File: src/rtl/instruction_memory_loader.sv
// Instruction memory port owner: byte-serial program loader, then hands the port to fetch.
// Optional running word checksum enabled by defining IMEM_LOADER_CHECKSUM_EN.
module instruction_memory_loader #(
  parameter int SIZE_EXP2 = 10
) (
  input  logic                 system_clock,
  input  logic                 reset,
  input  logic                 load_start,
  input  logic                 load_valid,
  input  logic [7:0]           load_byte,
  input  logic                 load_last,
  output logic                 load_ready,
  output logic                 load_done,
  output logic                 load_overflow,
  output logic [SIZE_EXP2:0]   load_word_count,
  input  logic [SIZE_EXP2-1:0] fetch_address,
  output logic                 fetch_valid,
  output logic                 cpu_run,
  output logic [SIZE_EXP2-1:0] mem_address,
  output logic                 mem_write_enable,
  output logic [31:0]          mem_write_data,
  output logic [31:0]          load_checksum
);

  localparam logic [SIZE_EXP2-1:0] LAST_ADDR = '1;
  localparam logic [SIZE_EXP2-1:0] ADDR_ONE  = 1;
  localparam logic [SIZE_EXP2:0]   COUNT_ONE = 1;

  typedef enum logic [1:0] {HALT, LOAD, WRITE, RUN} state_t;

  state_t               state;
  logic [SIZE_EXP2-1:0] word_addr;
  logic [SIZE_EXP2-1:0] write_addr;
  logic [1:0]           byte_idx;
  logic [31:0]          assembly;
  logic [31:0]          assembly_next;
  logic                 last_seen;
  logic                 write_strobe;

  always_comb begin
    assembly_next = assembly;
    case (byte_idx)
      2'd0: assembly_next[31:24] = load_byte;
      2'd1: assembly_next[23:16] = load_byte;
      2'd2: assembly_next[15:8]  = load_byte;
      2'd3: assembly_next[7:0]   = load_byte;
      default: assembly_next = assembly;
    endcase
  end

  assign load_ready  = (state == LOAD);
  assign mem_address = fetch_valid ? fetch_address : write_addr;
  // A restart arriving during WRITE must suppress that cycle's strobe.
  assign mem_write_enable = write_strobe & ~load_start;

  always_ff @(posedge system_clock or posedge reset) begin
    if (reset) begin
      state           <= HALT;
      word_addr       <= '0;
      write_addr      <= '0;
      byte_idx        <= '0;
      assembly        <= '0;
      last_seen       <= 1'b0;
      write_strobe    <= 1'b0;
      mem_write_data  <= '0;
      load_word_count <= '0;
      load_done       <= 1'b0;
      load_overflow   <= 1'b0;
      cpu_run         <= 1'b0;
      fetch_valid     <= 1'b0;
    end else begin
      load_done <= 1'b0;
      if (load_start) begin
        state           <= LOAD;
        word_addr       <= '0;
        write_addr      <= '0;
        byte_idx        <= '0;
        assembly        <= '0;
        last_seen       <= 1'b0;
        write_strobe    <= 1'b0;
        load_word_count <= '0;
        load_overflow   <= 1'b0;
        cpu_run         <= 1'b0;
        fetch_valid     <= 1'b0;
      end else begin
        case (state)
          LOAD: begin
            if (load_valid) begin
              assembly <= assembly_next;
              if (byte_idx == 2'd3 || load_last) begin
                state          <= WRITE;
                write_strobe   <= 1'b1;
                write_addr     <= word_addr;
                mem_write_data <= assembly_next;
                last_seen      <= load_last;
              end else begin
                byte_idx <= byte_idx + 2'd1;
              end
            end
          end
          WRITE: begin
            write_strobe    <= 1'b0;
            load_word_count <= load_word_count + COUNT_ONE;
            // The top word ends the load; the address is never allowed to wrap.
            if (last_seen || word_addr == LAST_ADDR) begin
              state         <= RUN;
              load_done     <= 1'b1;
              cpu_run       <= 1'b1;
              fetch_valid   <= 1'b1;
              load_overflow <= ~last_seen;
            end else begin
              state     <= LOAD;
              word_addr <= word_addr + ADDR_ONE;
              byte_idx  <= '0;
              assembly  <= '0;
            end
          end
          default: ;
        endcase
      end
    end
  end

`ifdef IMEM_LOADER_CHECKSUM_EN
  logic [31:0] checksum_sum;

  always_ff @(posedge system_clock or posedge reset) begin
    if (reset)
      checksum_sum <= '0;
    else if (load_start)
      checksum_sum <= '0;
    else if (state == WRITE)
      checksum_sum <= checksum_sum + mem_write_data;
  end

  assign load_checksum = checksum_sum;
`else
  assign load_checksum = '0;
`endif

endmodule

File: config.mk
export PLATFORM = asap7
export DESIGN_NAME = instruction_memory_loader
export DESIGN_NICKNAME = d
export VERILOG_FILES = /design/src/rtl/instruction_memory_loader.sv
export SDC_FILE = /design/constraint.sdc
export NUM_CORES = 1
export LEC_CHECK = 0
export BUFFER_PORTS_ARGS = -buffer_cell BUFx4_ASAP7_75t_R
export CAP_MARGIN = 20
export CORE_MARGIN = 1
export CORE_UTILIZATION = 57
export CORNER = BC
export DETAILED_ROUTE_END_ITERATION = 8
export GPL_ROUTABILITY_DRIVEN = 0
export PLACE_DENSITY = 0.82
export SKIP_LAST_GASP = 1
export SLEW_MARGIN = 0
export SYNTH_ARGS = -nofsm -noshare
export SYNTH_HDL_FRONTEND = slang
export SYNTH_SLANG_ARGS = --single-unit
File: constraint.sdc
# times in ps, capacitances in fF
create_clock -name system_clock -period 355 [get_ports system_clock]
set_input_delay 106.5 -clock system_clock [delete_from_list [all_inputs] [get_ports system_clock]]
set_output_delay 106.5 -clock system_clock [all_outputs]
set_load 1 [all_outputs]
# Yosys cells after proc, flatten, opt, wreduce, memory -nomap -nowiden
# Cells that the tools add are included.
[op_classes]
n_mux = 45
n_eq_ne = 11
bitwise = 3
reduce_logical = 16
add_sub_neg = 3
[ops]
columns = ["cell", "n"]
rows = [
  ["$mux W32", 3],
  ["$mux W10", 8],
  ["$pmux W32 S2", 1],
  ["$mux W8", 4],
  ["$mux W11", 2],
  ["$mux W1", 16],
  ["$mux W2", 8],
  ["$add A11 B1 Y11 const B", 1],
  ["$add A10 B1 Y10 const B", 1],
  ["$eq A10 B10 Y1 const B", 1],
  ["$reduce_bool A2 Y1", 5],
  ["$ne A3 B3 Y1 const B", 3],
  ["$reduce_and A3 Y1", 3],
  ["$pmux W2 S2", 2],
  ["$reduce_and A4 Y1", 2],
  ["$eq A2 B2 Y1 const B", 3],
  ["$eq A2 B1 Y1 const B", 2],
  ["$reduce_and A2 Y1", 2],
  ["$ne A3 B2 Y1 const B", 1],
  ["$reduce_bool A3 Y1", 1],
  ["$add A2 B1 Y2 const B", 1],
  ["$logic_not A2 Y1", 1],
  ["$logic_or A1 B1 Y1", 2],
  ["$ne A2 B2 Y1 const B", 1],
  ["3 further kinds", 4],
]
[word_totals]
in_bits = 23
elab_cells = 90
out_inout_bits = 91
regBits = 104

# Logic depth before layout (Yosys ltp)
# Gate-level depths: netlist of the first run.
[depth]
ltp_word = 6
mapped_depth = 7
ltp_nobuf = 5

# Least setup slack after synthesis of the first run
# Ideal clock, no wire load.
[synth_timing]
path_kind = "in2reg"
start = "input load_start"
end = "register load_word_count[5]"
n_path_buf = 2
setup_time_ps = 14.6
path_stages = 7
required_time_ps = 340.4
slack_ps = 107.1
t_arrival_ps = 233.3
path_cell_list = "INVx3 > BUFx3 > OA21x2 > OR5x1 > BUFx2 > XNOR2x2 > AND2x2"
[synth_between]
elab_chain_len = 1
elab_cells_between_ends = 2
classes_between = "mux: 1; reduce/logical: 1"
[synth_lines]
columns = ["item", "line_no", "rtl"]
rows = [
  ["start, declared", "8", "input logic load_start,"],
  ["$mux W11 or $reduce_bool A2 Y1 (tied branches)", "-", ""],
  ["end signal, assigned", "103", "load_word_count <= load_word_count + COUNT_ONE;"],
  ["end, declared", "15", "output logic [SIZE_EXP2:0] load_word_count,"],
]
# Parallel ways exist; a longest one is shown, timed or not.
# A chain may end at the register's enable or synchronous reset.

==> results_dict.tcl, run 1 <==
set metrics [dict create \
    hp-class "reg2reg" \
    globalRoutem2Util 0.258 \
    preCtsSetupSlack_ps 60.0 \
    report.final.slew_viol_count 0 \
    fin_crit_sh 0.821 \
    rr_endpoint "assembly[9]$_DFFE_PP0P_" \
    clock_latency_ps 50 \
    avgRoutedWirePerCell_um 1.86 \
    fillCellCount 696 \
    num_rows 43 \
    hold_ws_ps 39.3 \
    power_density_nw_per_um2 13600 \
    vias 5566 \
    clock_sinks 104 \
    n_antenna_cell 0 \
    htree_num_levels 3 \
    setup.worst_path.start_class "register" \
    worstPathMaxFanout 23 \
    criticalPathCategory "reg2out" \
    rsz0062_at_grt "false" \
    grt_pass1_vias 4821 \
    dp_hpwl_um 1150 \
    r2r_start "word_addr[0]$_DFFE_PP0P_" \
    synth_cell_type_count 35 \
    synth_area_um2 79.4 \
    grt_use_m3 0.173 \
    busiest_layer "M2" \
    clkTransAtPathRegs_ps 21 \
    max-vdd-ir-drop_uv 6120 \
    fp.dieH_um 13.8 \
    tns_ps 0 \
    fin_skew_ps 4.40 \
    path_cells "INVx1 > BUFx3 > NAND2x1 > OAI21x1 > BUFx4" \
    grt_pass1_wl_um 2420 \
    grt_use_m4 0.0190 \
    fin_ws_ps 63.5 \
    setup_viol 0 \
    run_status "completed" \
    ant_nets 0 \
    cts_buffers 9 \
    hold_viol 0 \
    core-area_um2 137 \
    yosysWarnings 1 \
    fin_crit_ps 292 \
    reg2reg_depth 5 \
    cp_slowest_stage_delay_ps 42 \
    final_cell_mix "DFFASRHQNx1 (104), TIEHIx1 (104), INVx1 (102)" \
    cts_tree "done" \
    synthToLayoutAreaGrowth_pct 18.5 \
    grt_max_degree 42 \
    grt-ovfl-total 0 \
    viasPerCell 6.81 \
    io_pins 114 \
    detail_route.iter0.violations 185 \
    dieArea_um2 190 \
    cts_root_buffer "BUFx4" \
    routed_wirelength_um 1520 \
    dieWidth_um 13.8 \
    power_uw 1280 \
    drc 0 \
    leakagePower_uw 0.0446 \
    endpoint_kind "primary output" \
    initial_core_util 0.581 \
    dr.pass1.iters 4 \
    drive_gt1_frac 0.287 \
    fin_cells 817 \
    slew_headroom 0.583 \
    io_buffers 81 \
    max_freq_mhz 3430 \
    syn_avg_cell_area_um2 0.143 \
    cp.required_ps 249 \
    grtUsageTotal 0.0968 \
    maxCapViolCount 0 \
    synthCells 557 \
    ctsHoldBuffers 0 \
    slowest_stage "DFFASRHQNx1" \
    nets 749 \
    crit_start "cpu_run$_DFFE_PP0P_" \
    worstSetupEndpoint "mem_address[4]" \
    worst_slew_pin_slew_ps 134 \
    clock_path_buffers 2 \
    cts_resized 0 \
    ys_ff_latch 104 \
    seq_area_frac_synth 0.497 \
    dp_cells 801 \
    cts_setup_buffers 0 \
    worstPathArrival_ps 185 \
    rrSetupSlack_ps 85 \
]
[power by group]
| group | internal [uW] | switching [uW] | leakage, uW |
|---|---|---|---|
| clock | 170 | 142 | 0.00206 |
| combinational | 221 | 207 | 0.0313 |
| sequential | 462 | 76.5 | 0.0112 |
[cell type report]
cell class / instances / area, um2 / share of cell area
Tie cell: 136 / 5.95 / 0.0632
Tap cell: 86 / 2.51 / 0.0266
Clock inverter: 1 / 0.102 / 0.00108
Multi-Input combinational cell: 280 / 30.1 / 0.320
Timing Repair Buffer: 89 / 9.03 / 0.0959
Inverter: 106 / 4.74 / 0.0503
Sequential cell: 104 / 39.4 / 0.419
Clock buffer: 15 / 2.26 / 0.0240
[sequential cells by signal, summed over array words and instances, names as in the netlist]
register and cells:
assembly 32, byte_idx 2, cpu_run 1, last_seen 1, load_done 1, load_overflow 1
load_word_count 11, mem_write_data 32, state 2, word_addr 10, write_addr 10, write_strobe 1
[cells by family (layout without fill, tap and decap cells)]
kind of cell	after synthesis	after routing	share of synthesized area
AOI/OAI and AO/OA	184	184	0.259
xor gates and xnor gates	5	5	0.0101
buffers and inverters	171	211	0.123
DFF	104	104	0.497
other	2	136	0.00110
and+or+nand+nor	91	91	0.111
[how the worst min path moves through the flow]
stage                                     end  slack, ps                      startpoint  cells past startpoint
2_1_floorplan   mem_write_data[0]$_DFFE_PP0P_         38   mem_write_data[0]$_DFFE_PP0P_                      1
3_3_place_gp   mem_write_data[15]$_DFFE_PP0P_         39  mem_write_data[15]$_DFFE_PP0P_                      1
3_5_place_dp   mem_write_data[28]$_DFFE_PP0P_         40  mem_write_data[28]$_DFFE_PP0P_                      1
4_1_cts        mem_write_data[19]$_DFFE_PP0P_         40  mem_write_data[19]$_DFFE_PP0P_                      1
5_1_grt        mem_write_data[27]$_DFFE_PP0P_         41  mem_write_data[27]$_DFFE_PP0P_                      1
6_report       mem_write_data[15]$_DFFE_PP0P_         39  mem_write_data[15]$_DFFE_PP0P_                      1
[cell usage after synthesis, drive strengths merged]
master,n,area (um2)
NOR3,1,0.292
OA33,1,0.146
DFFASRHQN,104,39.4
AND2,8,0.700
OR2,8,0.729
AO32,34,3.99
OA211,51,5.95
AND3,10,0.875
BUF,65,5.06
AOI21,34,3.97
NAND2,34,2.97
TIELO,1,0.0437
OR5,1,0.117
OR3,15,1.55
OR4,5,0.525
XOR2,2,0.321
NOR2,9,1.02
INV,106,4.72
OA21,8,0.816
TIEHI,1,0.0437
AO21,32,2.86
XNOR2,3,0.481
OAI21,24,2.80
[worst max-delay path: cells and delay by family (launching register included)]
kind / cells / cell delay [ps]
AO/OA/AOI/OAI: 1 / 10
AND/OR/NAND/NOR: 1 / 23
flip-flops: 1 / 42
buffers and inverters: 3 / 58
[metal layers]
layer  wire (um)  vias to the layer above
M6             0                        0
M4           195                       60
M5            56                        2
M3           696                      469
M7             0                        -
M2           568                     2988
M1             -                     2047
[stage by stage]
step	area, um2	utilization
detailed placement	91.8	0.671
global route	94.1	0.689
floorplan	85.3	-
finish	94.1	0.689
global placement	91.8	0.671
CTS	94.1	0.689
Power figures use the tool's default switching activity.
==> run 2, diff against run 1 <==
==> constraint.sdc (replaced) <==
# times in ps, capacitances in fF
create_clock -name system_clock -period 290 [get_ports system_clock]
set_input_delay 87 -clock system_clock [delete_from_list [all_inputs] [get_ports system_clock]]
set_output_delay 87 -clock system_clock [all_outputs]
set_load 1 [all_outputs]
==> run 2 against run 1 <==
Net effect:
- register-to-register slack worse by 42 ps
- sequential power up 22%
- die area is the same
- combinational power is 23% higher
- via count increased by 0.61%
- wire length up 1.7%
- critical endpoint is now mem_address[3]
- largest power group unchanged
==> results_dict.tcl, run 2 (synthesis gave the netlist of run 1 again) <==
set metrics [dict create \
    cts_buffers 9 \
    final-seq-area_um2 39.4 \
    grt_pass1_vias 4953 \
    power_density_nw_per_um2 16200 \
    dr.pass1.iters 4 \
    wl_m2_um 554 \
    cp.required_ps 203 \
    rsz0062_at_grt "false" \
    sequentialPowerShare 0.433 \
    path_buf_inv 3 \
    path_cells "INVx1 > BUFx3 > NAND2x1 > OAI21x1 > BUFx4" \
    criticalPathCategory "reg2out" \
    cp_slowest_stage_delay_ps 42 \
    report.final.slew_viol_count 0 \
    clockPowerShare 0.221 \
    worst_slew_pin_slew_ps 122 \
    fin_crit_sh 0.941 \
    maxCapViolCount 0 \
    worstPathMaxFanout 23 \
    reg.largest.list "assembly (32), mem_write_data (32), load_word_count (11)" \
    cts_root_buffer "BUFx4" \
    clkTransAtPathRegs_ps 21 \
    dieWidth_um 13.8 \
    cts_tree "done" \
    m3_length_um 719 \
    multiInputGateArea_um2 30.1 \
    power.net_switching_uw 517 \
    final_cell_mix "DFFASRHQNx1 (104), TIEHIx1 (104), INVx1 (102)" \
    hp-class "reg2reg" \
    synthToLayoutAreaGrowth_pct 18.4 \
    leakagePower_uw 0.0445 \
    ctsHoldBuffers 0 \
    grt_max_degree 41 \
    detail_route.iter0.violations 195 \
    clock_sinks 104 \
    core-area_um2 137 \
    worstPathArrival_ps 186 \
    fp.dieH_um 13.8 \
    ant_nets 0 \
    viasPerCell 6.84 \
    setup_viol 0 \
    slew_headroom 0.620 \
    cts_setup_buffers 0 \
    hold_viol 0 \
    drive_gt1_frac 0.289 \
    nets 752 \
    clock_latency_ps 50 \
    drc 0 \
    swShare 0.339 \
    wl_m4_um 221 \
    dieArea_um2 190 \
    dp_hpwl_um 1190 \
    fillCellCount 702 \
    crit_family "buffers and inverters" \
    initial_core_util 0.581 \
    tns_ps 0 \
    grt-ovfl-total 0 \
    htree_num_levels 3 \
    setup.worst_path.start_class "register" \
    vias 5600 \
    p_int_uw 1010 \
    slowest_stage "DFFASRHQNx1" \
    hold_ws_ps 39.3 \
    grtUsageTotal 0.0995 \
    n_antenna_cell 0 \
    endpoint_kind "primary output" \
    grt_pass1_wl_um 2510 \
    io_pins 114 \
    combPwrFrac 0.346 \
    clock_path_buffers 2 \
    max-vdd-ir-drop_uv 7560 \
    fin_skew_ps 4.58 \
    run_status "completed" \
    fin_crit_ps 273 \
    routed_wirelength_um 1540 \
    num_rows 43 \
    avgRoutedWirePerCell_um 1.88 \
    cts_resized 0 \
    io_buffers 81 \
    max_freq_mhz 3660 \
]
## run 2: cell type report
cell class,count,area share
Clock buffer,14,0.0203
Clock inverter,1,0.000776
Inverter,106,0.0504
Multi-Input combinational cell,280,0.320
Sequential cell,104,0.419
Tap cell,86,0.0267
Tie cell,136,0.0633
Timing Repair Buffer,92,0.0988
## run 2: path summary, 6_finish.rpt
kind / from / to / slack (ps) / cells past startpoint
max reg2reg: word_addr[0]$_DFFE_PP0P_ / assembly[9]$_DFFE_PP0P_ / 43 / 6
min: mem_write_data[4]$_DFFE_PP0P_ / mem_write_data[4]$_DFFE_PP0P_ / 39 / 1
max in group asynchronous: reset / assembly[12]$_DFFE_PP0P_ / 157 / 3
min in group asynchronous: reset / mem_write_data[23]$_DFFE_PP0P_ / 55 / 2
min reg2reg: mem_write_data[4]$_DFFE_PP0P_ / mem_write_data[4]$_DFFE_PP0P_ / 39 / 1
max: cpu_run$_DFFE_PP0P_ / mem_address[3] / 17 / 5
## run 2: worst register-to-register path: stages, from the launching register on
cell,delay (ps)
DFFASRHQNx1,62
OR4x1,52
NOR3x2,24
AO32x1,22
BUFx3,25
AO21x2,25
AO32x2,24
## run 2: through the flow
stage | power, uW | instance area [um2] | utilization | worst slack [ps] | std cells
global route | 1580 | 94.0 | 0.688 | 9.77 | 819
floorplan | 1010 | 85.3 | - | 11.7 | 691
detailed placement | 1200 | 92.0 | 0.673 | 32.7 | 804
finish | 1520 | 94.0 | 0.688 | 17.1 | 819
CTS | 1530 | 94.0 | 0.688 | 17.0 | 819
global placement | 1190 | 92.0 | 0.673 | 33.9 | 804
## run 2: layer usage
metal / vias to the layer above / part of all wire / track usage
M5: 0 / 0.031 / 0.0286
M7: - / 0 / 0
M3: 486 / 0.47 / 0.178
M4: 60 / 0.14 / 0.0223
M6: 0 / 0 / 0
M1: 2052 / - / -
M2: 3002 / 0.36 / 0.266
## run 2: power by group through the flow
stage                     Sequential [uW]  Clock (uW)  Combinational, uW
after floorplan                       661           0                346
after global placement                671           0                518
after detailed placement              674           0                526
after CTS                             660         339                527
after global routing                  667         355                555
final                                 660         336                527
